[config.mk]
export PLATFORM = asap7
export DESIGN_NAME = x_mux_trigger_sweep
export DESIGN_NICKNAME = d
export VERILOG_FILES = /design/src/rtl/x_mux_trigger_pkg.sv /design/src/rtl/x_sat_counter.sv /design/src/rtl/x_mux_trigger_sweep.sv
export SDC_FILE = /design/constraint.sdc
export NUM_CORES = 1
export LEC_CHECK = 0
export BUFFER_PORTS_ARGS = -buffer_cell BUFx2_ASAP7_75t_R
export CAP_MARGIN = 20
export CORE_MARGIN = 0.75
export CORE_UTILIZATION = 63
export CORNER = BC
export CTS_BUF_LIST = BUFx2_ASAP7_75t_R
export DETAILED_ROUTE_END_ITERATION = 16
export HOLD_SLACK_MARGIN = 10.0
export MAX_ROUTING_LAYER = M5
export PLACE_DENSITY = 0.92
export SYNTH_ARGS = -nofsm -noshare
export SYNTH_HDL_FRONTEND = slang
export SYNTH_SLANG_ARGS = --single-unit
[constraint.sdc]
# times in ps, capacitances in fF
create_clock -name i_clk -period 630 [get_ports i_clk]
set_clock_uncertainty 15 [all_clocks]
set_input_delay 63 -clock i_clk [delete_from_list [all_inputs] [get_ports i_clk]]
set_output_delay 63 -clock i_clk [all_outputs]
set_load 1 [all_outputs]
[src/rtl/x_mux_trigger_pkg.sv]
// Shared types and default widths for the mux-trigger tap sweep.
// Tap field sits at the bottom of the ctrl word, as the delay-line core expects.
package x_mux_trigger_pkg;

    localparam int P_TAP_W_DEF = 8;
    localparam int P_CNT_W_DEF = 16;
    localparam int P_SET_W_DEF = 8;

    typedef enum logic [2:0] {
        S_IDLE,
        S_APPLY,
        S_SETTLE,
        S_SAMPLE,
        S_DRAIN,
        S_REPORT,
        S_DONE
    } t_sweep_state;

endpackage

[src/rtl/x_sat_counter.sv]
// Clearable up-counter that sticks at all-ones instead of wrapping.
module x_sat_counter #(
    parameter int W = 16
) (
    input  logic         i_clk,
    input  logic         i_rst_n,
    input  logic         i_clr,
    input  logic         i_inc,
    output logic [W-1:0] o_cnt
);

    always_ff @(posedge i_clk or negedge i_rst_n) begin
        if (!i_rst_n) begin
            o_cnt <= '0;
        end else if (i_clr) begin
            o_cnt <= '0;
        end else if (i_inc && (o_cnt != '1)) begin
            o_cnt <= o_cnt + W'(1);
        end
    end

endmodule

[src/rtl/x_mux_trigger_sweep.sv]
// Tap-sweep scheduler: steps the delay-line tap, settles, samples,
// counts mask hits and hands one result per tap over valid/ready.
module x_mux_trigger_sweep
    import x_mux_trigger_pkg::*;
#(
    parameter int P_TAP_W = P_TAP_W_DEF,
    parameter int P_CNT_W = P_CNT_W_DEF,
    parameter int P_SET_W = P_SET_W_DEF
) (
    input  logic               i_clk,
    input  logic               i_rst_n,
    input  logic               i_start,
    input  logic               i_abort,
    input  logic [P_TAP_W-1:0] i_tap_first,
    input  logic [P_TAP_W-1:0] i_tap_last,
    input  logic [31:0]        i_ctrl_base,
    input  logic [P_SET_W-1:0] i_settle,
    input  logic [P_CNT_W-1:0] i_samples,
    input  logic [31:0]        i_mask,
    output logic [31:0]        o_ctrl,
    input  logic [31:0]        i_data,
    output logic               o_res_valid,
    input  logic               i_res_ready,
    output logic [P_TAP_W-1:0] o_res_tap,
    output logic [P_CNT_W-1:0] o_res_hits,
    output logic               o_busy,
    output logic               o_done
);

    t_sweep_state state_q, state_d;

    logic [P_TAP_W-1:0]  first_q;
    logic [P_TAP_W-1:0]  last_q;
    logic [P_TAP_W-1:0]  tap_q;
    logic [31-P_TAP_W:0] base_q;
    logic [P_SET_W-1:0]  settle_q;
    logic [P_SET_W-1:0]  set_cnt_q;
    logic [P_CNT_W-1:0]  n_q;
    logic [P_CNT_W-1:0]  smp_cnt_q;
    logic [31:0]         mask_q;
    logic [31:0]         data_q;
    logic                up_q;
    logic                smp_vld_q;

    logic start_ok;
    logic xfer;
    logic last_tap;
    logic hit;
    logic hit_clr;
    logic unused_base_lo;

    assign unused_base_lo = ^{i_ctrl_base[P_TAP_W-1:0], first_q};

    assign start_ok    = (state_q == S_IDLE) && i_start && !i_abort;
    assign o_res_valid = (state_q == S_REPORT) && !i_abort;
    assign xfer        = o_res_valid && i_res_ready;
    assign last_tap    = (tap_q == last_q);
    assign hit_clr     = (state_q == S_APPLY);
    // Hit test runs on the registered sample, one cycle behind SAMPLE.
    assign hit         = smp_vld_q && |(data_q & mask_q);

    assign o_busy    = (state_q != S_IDLE);
    assign o_done    = (state_q == S_DONE);
    assign o_res_tap = tap_q;

    x_sat_counter #(
        .W(P_CNT_W)
    ) u_hits (
        .i_clk  (i_clk),
        .i_rst_n(i_rst_n),
        .i_clr  (hit_clr),
        .i_inc  (hit),
        .o_cnt  (o_res_hits)
    );

    always_comb begin
        state_d = state_q;
        if (i_abort) begin
            state_d = S_IDLE;
        end else begin
            unique case (state_q)
                S_IDLE:   if (i_start) state_d = S_APPLY;
                S_APPLY:  state_d = (settle_q == '0) ? S_SAMPLE : S_SETTLE;
                S_SETTLE: if (set_cnt_q == P_SET_W'(1)) state_d = S_SAMPLE;
                S_SAMPLE: if (smp_cnt_q == n_q - P_CNT_W'(1)) state_d = S_DRAIN;
                S_DRAIN:  state_d = S_REPORT;
                S_REPORT: if (xfer) state_d = last_tap ? S_DONE : S_APPLY;
                S_DONE:   state_d = S_IDLE;
                default:  state_d = S_IDLE;
            endcase
        end
    end

    always_ff @(posedge i_clk or negedge i_rst_n) begin
        if (!i_rst_n) begin
            state_q   <= S_IDLE;
            first_q   <= '0;
            last_q    <= '0;
            tap_q     <= '0;
            base_q    <= '0;
            settle_q  <= '0;
            set_cnt_q <= '0;
            n_q       <= '0;
            smp_cnt_q <= '0;
            mask_q    <= '0;
            data_q    <= '0;
            up_q      <= 1'b0;
            smp_vld_q <= 1'b0;
            o_ctrl    <= '0;
        end else begin
            state_q   <= state_d;
            smp_vld_q <= (state_q == S_SAMPLE) && !i_abort;
            if (state_q == S_SAMPLE) data_q <= i_data;
            if (start_ok) begin
                first_q  <= i_tap_first;
                last_q   <= i_tap_last;
                tap_q    <= i_tap_first;
                base_q   <= i_ctrl_base[31:P_TAP_W];
                settle_q <= i_settle;
                mask_q   <= i_mask;
                up_q     <= (i_tap_first <= i_tap_last);
                n_q      <= (i_samples == '0) ? P_CNT_W'(1) : i_samples;
            end
            if (state_q == S_APPLY && !i_abort) begin
                o_ctrl    <= {base_q, tap_q};
                set_cnt_q <= settle_q;
                smp_cnt_q <= '0;
            end
            if (state_q == S_SETTLE) set_cnt_q <= set_cnt_q - P_SET_W'(1);
            if (state_q == S_SAMPLE) smp_cnt_q <= smp_cnt_q + P_CNT_W'(1);
            // Last-tap check precedes stepping, so the tap never wraps.
            if (xfer && !last_tap) begin
                tap_q <= up_q ? tap_q + P_TAP_W'(1) : tap_q - P_TAP_W'(1);
            end
        end
    end

endmodule

==> summary.json, run 1 <==
{
  "die_width_um": 17.0,
  "netlist_instances": 1005,
  "yosysMostFrequentCell": "DFFASRHQNx1_ASAP7_75t_R",
  "netlist-cell-type-count": 42,
  "synth_flop_cell": "DFFASRHQNx1_ASAP7_75t_R",
  "worst_hold_startpoint": "i_mask[15]",
  "worst_slew_margin_rel": 0.220,
  "netlist_area_um2": 151,
  "routedWlPerCell_um": 2.09,
  "drv_slew": 0,
  "run_status": "completed",
  "finalWorstPathRequiredPeriod_ps": 396,
  "setup_total_negative_slack_ps": 0,
  "cts_inserted_buffers": 36,
  "total_leakage_power_nw": 92.9,
  "ff2ff_path_depth": 4,
  "cts_root_buf": "BUFx2_ASAP7_75t_R",
  "drt_iter0_drc": 353,
  "remaining_drc_errors": 0,
  "required_arrival_time_at_the_worst_endpoint_ps": 665,
  "post-cts-setup-buffer-count": 0,
  "antennaDiodeCount": 0,
  "yosysWarningCount": 1,
  "num-nets-final": 1784,
  "layout.filler_cells": 855,
  "crit_path_top_delay_cell": "AND5x2_ASAP7_75t_R",
  "count_of_state_elements_after_synthesis": 205,
  "grt_pass1_wl_um": 5870,
  "cts-resized-gates": 0,
  "timing.reg2reg.setup_slack_ps": 234,
  "critical_path.startpoint_type": "flip-flop",
  "vias": 12500,
  "worstPathCellList": "AND5x2 -> BUFx6f -> AND2x2 -> AO21x1",
  "num_io_pins": 200,
  "path_clk_slew_ps": 20,
  "post-layout-total-power_mw": 2.21,
  "wl_um": 3710,
  "min-delay-path-class": "input port to flip-flop",
  "grt.total_usage": 0.206,
  "r2r-start": "state_q[1]$_DFFE_PN0P_",
  "gp_routability_congestion": 0.603,
  "critical_path.top_delay_family": "simple AND/OR/NAND/NOR gates",
  "holdPathStages": 4,
  "worst-setup-path-type": "flip-flop to flip-flop",
  "cts_tree": "built",
  "period_share": 0.629,
  "critical_path.max_fanout": 81,
  "timing.final.hold_violations": 0,
  "htree_num_levels": 2,
  "grt_max_degree": 111,
  "core_area_um2": 239,
  "crit_path_max_incr_delay_ps": 107,
  "setup_viol": 0,
  "grt_setup_unrepaired": "false",
  "areaGrowthSynthToFinish_pct": 29.9,
  "timing.critical_path.to_type": "flip-flop",
  "timing.critical_path.arrival_ps": 431,
  "post-synth-top-area-fraction": 0.513,
  "finish.instance_area_um2": 197,
  "total_number_of_clock_tree_sinks": 205,
  "die_y_um": 17.0,
  "synth_area_leaders": "DFFASRHQNx1_ASAP7_75t_R 51%, AO21x1_ASAP7_75t_R 9.0%, NOR2x1_ASAP7_75t_R 7.3%",
  "grt_pass1_vias": 12100,
  "max_freq_ghz": 2.53,
  "drt_pass1_iterations": 6,
  "tightestPinTransition_ps": 250,
  "fp-row-count": 57,
  "globalRouteOverflowTotal": 0,
  "synthesis.area_per_instance_um2": 0.151,
  "die_area_um2": 289,
  "dominant_cell_type_by_area_after_synthesis": "DFFASRHQNx1_ASAP7_75t_R",
  "synth.top_cells.by_count": "205 x DFFASRHQNx1_ASAP7_75t_R, 155 x AO21x1_ASAP7_75t_R, 126 x NOR2x1_ASAP7_75t_R, 109 x INVx1_ASAP7_75t_R, 45 x OA21x2_ASAP7_75t_R",
  "critical_path.n_buffers_inverters": 1,
  "clock_buffer_depth": 3,
  "clkLatencyLatePin_ps": 66,
  "worst_hold_slack_ps": 15.1,
  "seq_area_frac_synth": 0.513,
  "share_of_layout_cells_above_drive_strength_1": 0.401,
  "cts.hold.buffers_added": 242,
  "power-per-cell-area_nw_per_um2": 11200,
  "hold_path_end": "mask_q[15]$_DFFE_PN0P_",
  "initial_core_util": 0.635,
  "dpl_cell_area_um2": 175,
  "io_buffers": 191,
  "max-cap-violations": 0,
  "dp_hpwl_um": 2150,
  "worstReg2RegEnd": "n_q[8]$_DFFE_PN0P_",
  "routed_via_density": 7.05,
  "ys_async_sr_fraction": 1.00,
  "max-vdd-ir-drop_mv": 5.27,
  "drt.antenna.violating_nets": 0
}
==> sequential cells by signal (all words and copies together), names as in the netlist <==
register / cells
set_cnt_q: 8
data_q: 32
n_q: 16
state_q: 3
smp_vld_q: 1
o_ctrl: 32
u_hits.o_cnt: 16
settle_q: 8
mask_q: 32
last_q: 8
smp_cnt_q: 16
up_q: 1
o_res_tap: 8
base_q: 24
==> logic make-up after synthesis <==
| kind of cell | synth area share |
|---|---|
| buf+inv | 0.0548 |
| compound gates | 0.198 |
| other cells | 0.000289 |
| fa+ha+maj | 0.00404 |
| simple gates | 0.189 |
| flops | 0.513 |
| xor+xnor | 0.0413 |
==> cell usage in the layout (no fill, tap or decap), drive strengths merged <==
cell	netlist	layout
AND5	6	6
AO222	2	2
INV	109	116
AO33	1	1
AO32	7	7
OR5	9	9
AND3	30	30
XOR2	8	8
AO22	7	7
XNOR2	31	31
DFFASRHQN	205	205
AND4	21	21
AO221	3	3
OA211	19	19
OA222	1	1
OA22	18	18
OA31	1	1
OR2	14	14
AO31	2	2
AOI211	1	1
AO21	156	156
NAND2	42	42
NAND3	1	1
NOR2	126	126
AOI22	2	2
TIEHI	1	205
OA21	45	45
OAI21	17	17
OR3	29	29
OAI22	2	2
AOI21	5	5
OR4	15	15
BUF	47	491
NOR3	2	2
FA	3	3
AND2	17	17
==> layout make-up <==
type | instances | area (um2) | share of cell area
inverters | 109 | 4.77 | 0.0242
clock buffers | 51 | 3.72 | 0.0189
tie cells | 205 | 8.97 | 0.0456
clock inverters | 7 | 0.423 | 0.00215
repair buffers | 440 | 32.3 | 0.164
multi-input cells | 643 | 65.6 | 0.333
flip-flops and latches | 205 | 77.7 | 0.395
well taps | 114 | 3.32 | 0.0169
==> metal layers <==
metal | up-vias | global-route usage | wire length, um
M7 | - | - | 0
M6 | 0 | - | 0
M5 | 0 | 0.0515 | 192
M4 | 200 | 0.0325 | 457
M3 | 1136 | 0.357 | 2030
M2 | 6679 | 0.330 | 1030
M1 | 4487 | - | -
==> worst reg2reg max path: stages, from the launching register on <==
cell and delay (ps):
DFFASRHQNx1_ASAP7_75t_R 81, AND5x2_ASAP7_75t_R 108, BUFx6f_ASAP7_75t_R 65, AND2x2_ASAP7_75t_R 100, AO21x1_ASAP7_75t_R 12
==> worst max-delay path by stage <==
| stage | start | end | slack, ps | cells past startpoint |
|---|---|---|---|---|
| 2_1_floorplan | up_q$_DFFE_PN0P_ | o_res_tap[6]$_DFFE_PN0P_ | 347 | 11 |
| 3_3_place_gp | i_abort | n_q[8]$_DFFE_PN0P_ | 256 | 6 |
| 3_5_place_dp | i_abort | settle_q[4]$_DFFE_PN0P_ | 255 | 6 |
| 4_1_cts | state_q[1]$_DFFE_PN0P_ | n_q[8]$_DFFE_PN0P_ | 276 | 4 |
| 5_1_grt | state_q[1]$_DFFE_PN0P_ | n_q[8]$_DFFE_PN0P_ | 237 | 4 |
| 6_report | state_q[1]$_DFFE_PN0P_ | n_q[8]$_DFFE_PN0P_ | 234 | 4 |
==> power by group <==
group          total, mW  switching [mW]  internal (mW)
logic              0.968           0.437          0.531
registers          0.950           0.200          0.750
clock network      0.289           0.180          0.109
==> through the flow <==
step | instances | util | worst slack, ps
2_1_floorplan | 1209 | - | 347
3_3_place_gp | 1473 | 0.733 | 256
3_5_place_dp | 1473 | 0.733 | 255
4_1_cts | 1773 | 0.825 | 276
5_1_grt | 1774 | 0.825 | 237
6_report | 1774 | 0.825 | 234
Note: power is estimated with default switching activity, not from simulation.
==> inputs of run 2 (changes only) <==
--- a/config.mk
+++ b/config.mk
@@ -8,13 +8,13 @@
 export BUFFER_PORTS_ARGS = -buffer_cell BUFx2_ASAP7_75t_R
 export CAP_MARGIN = 20
 export CORE_MARGIN = 0.75
-export CORE_UTILIZATION = 63
+export CORE_UTILIZATION = 59
 export CORNER = BC
 export CTS_BUF_LIST = BUFx2_ASAP7_75t_R
 export DETAILED_ROUTE_END_ITERATION = 16
 export HOLD_SLACK_MARGIN = 10.0
 export MAX_ROUTING_LAYER = M5
-export PLACE_DENSITY = 0.92
+export PLACE_DENSITY = 0.87
 export SYNTH_ARGS = -nofsm -noshare
 export SYNTH_HDL_FRONTEND = slang
 export SYNTH_SLANG_ARGS = --single-unit
==> constraint.sdc (replaced) <==
# times in ps, capacitances in fF
create_clock -name i_clk -period 390 [get_ports i_clk]
set_clock_uncertainty 15 [all_clocks]
set_input_delay 39 -clock i_clk [delete_from_list [all_inputs] [get_ports i_clk]]
set_output_delay 39 -clock i_clk [all_outputs]
set_load 1 [all_outputs]
==> run 2 against run 1 <==
  * Final area increased by 10%
  * Hold slack got worse by 1.8 ps
  * Sequential power increased by 64%
  * Non-clock buffer count increased by 276
  * Highest routed layer unchanged
==> summary.json, run 2 (same netlist as run 1, synthesis figures left out) <==
{
  "run_status": "completed",
  "drv_slew": 0,
  "routed_via_density": 7.18,
  "drt_pass1_iterations": 4,
  "remaining_drc_errors": 0,
  "max_freq_ghz": 2.95,
  "gp_routability_congestion": 0.626,
  "finish.instance_area_um2": 217,
  "areaGrowthSynthToFinish_pct": 43.4,
  "fp-row-count": 59,
  "io_buffers": 191,
  "share_of_layout_cells_above_drive_strength_1": 0.486,
  "power_switching_share": 0.381,
  "min-delay-path-class": "input port to async pin",
  "m3RoutedLength_um": 2650,
  "worst_hold_slack_ps": 13.4,
  "critical_path.max_fanout": 5,
  "grt_pass1_vias": 12100,
  "power-per-cell-area_nw_per_um2": 18200,
  "cts_tree": "built",
  "num-nets-final": 2061,
  "timing.final.hold_violations": 0,
  "setup_total_negative_slack_ps": 0,
  "cts_inserted_buffers": 37,
  "finalWorstPathRequiredPeriod_ps": 339,
  "timing.critical_path.arrival_ps": 388,
  "clock_buffer_depth": 3,
  "layout.filler_cells": 779,
  "p_switching_mw": 1.50,
  "preCtsSetupSlack_ps": 92.8,
  "placed_cells_incl_taps": 1481,
  "drt.antenna.violating_nets": 0,
  "share_comb_of_total_power": 0.486,
  "clkPwrFrac": 0.119,
  "fin_cells": 2051,
  "die_area_um2": 307,
  "final_common_cell": "BUFx2_ASAP7_75t_R",
  "fin_util": 0.853,
  "path_clk_slew_ps": 20,
  "routed-wl-m4_um": 727,
  "power_report.internal_total_mw": 2.44,
  "initial_core_util": 0.595,
  "timing.reg2reg.setup_slack_ps": 51,
  "grt_setup_unrepaired": "false",
  "detail_route.wirelength.m2_um": 1220,
  "required_arrival_time_at_the_worst_endpoint_ps": 439,
  "timing.critical_path.to_type": "flip-flop",
  "worst_slew_margin_rel": 0.211,
  "setup_viol": 0,
  "grt_pass1_wl_um": 6000,
  "tightestPinTransition_ps": 252,
  "period_share": 0.869,
  "routedWlPerCell_um": 2.42,
  "worst-setup-path-type": "flip-flop to flip-flop",
  "grt_max_degree": 79,
  "power.sequential.fraction": 0.395,
  "vias": 14700,
  "cts_root_buf": "BUFx2_ASAP7_75t_R",
  "critical_path.startpoint_type": "flip-flop",
  "max-vdd-ir-drop_mv": 11.0,
  "post-layout-total-power_mw": 3.95,
  "htree_num_levels": 2,
  "drt_iter0_drc": 420,
  "grt.total_usage": 0.197,
  "dp_hpwl_um": 2150,
  "max-cap-violations": 0,
  "total_number_of_clock_tree_sinks": 205,
  "globalRouteOverflowTotal": 0,
  "dpl_cell_area_um2": 176,
  "die_y_um": 17.5,
  "num_io_pins": 200,
  "final_cell_mix": "748 x BUFx2_ASAP7_75t_R, 205 x DFFASRHQNx1_ASAP7_75t_R, 205 x TIEHIx1_ASAP7_75t_R, 155 x AO21x1_ASAP7_75t_R, 126 x NOR2x1_ASAP7_75t_R",
  "total_leakage_power_nw": 106,
  "core_area_um2": 255,
  "wl_um": 4960,
  "routed.top_layer": "M5",
  "die_width_um": 17.5,
  "worst_slack_ps": 51.0,
  "antennaDiodeCount": 0,
  "clkLatencyLatePin_ps": 71,
  "largestRegisters": "data_q x32, mask_q x32, o_ctrl x32"
}
## run 2: cell type report
class,count,area (um2),share of cell area
clock buffer,43,3.13,0.0144
clock inverter,12,0.744,0.00342
inverter,109,4.77,0.0220
multi-input combinational,643,65.6,0.302
sequential,205,77.7,0.358
tap,118,3.44,0.0158
tie,205,8.97,0.0413
timing repair buffer,716,52.8,0.243
## run 2: metal layers
metal  up-vias  global-route usage
M3        1832               0.339
M2        7558               0.326
M4         303              0.0294
M1        5037                   -
M6           0                   -
M7           -                   -
M5           0              0.0439
## run 2: timing repair
item,CTS,global route
setup buffers,0,0
hold buffers,309,206
endpoints found under the hold margin,207,207
setup endpoints to repair,0,0
resized for setup,0,0
## run 2: critical path, stage by stage, from the launching register on
cell                     delay (ps)
DFFASRHQNx1_ASAP7_75t_R          59
INVx1_ASAP7_75t_R                34
FAx1_ASAP7_75t_R                 26
INVx1_ASAP7_75t_R                14
FAx1_ASAP7_75t_R                 28
INVx1_ASAP7_75t_R                20
FAx1_ASAP7_75t_R                 32
INVx1_ASAP7_75t_R                14
AND4x1_ASAP7_75t_R               17
AO21x1_ASAP7_75t_R               19
AO32x1_ASAP7_75t_R               25
BUFx2_ASAP7_75t_R                15
AO21x1_ASAP7_75t_R               16
## run 2: worst paths after layout
kind	from	to	depth (start not counted)
setup / recovery	up_q$_DFFE_PN0P_	o_res_tap[6]$_DFFE_PN0P_	12
max in group asynchronous	i_rst_n	o_ctrl[22]$_DFFE_PN0P_	5
hold reg to reg	u_hits.o_cnt[15]$_DFFE_PN0P_	u_hits.o_cnt[15]$_DFFE_PN0P_	1
hold / removal	i_rst_n	base_q[20]$_DFFE_PN0P_	5
min in group i_clk	i_data[4]	data_q[4]$_DFFE_PN0P_	6
setup reg to reg	up_q$_DFFE_PN0P_	o_res_tap[6]$_DFFE_PN0P_	12
## run 2: power groups by stage
stage,combinational (mW),clock [mW],sequential (mW)
global route,1.96,0.488,1.57
CTS,1.73,0.447,1.52
floorplan,1.24,0,1.48
global placement,1.43,0,1.53
finish,1.92,0.471,1.56
detailed placement,1.46,0,1.53
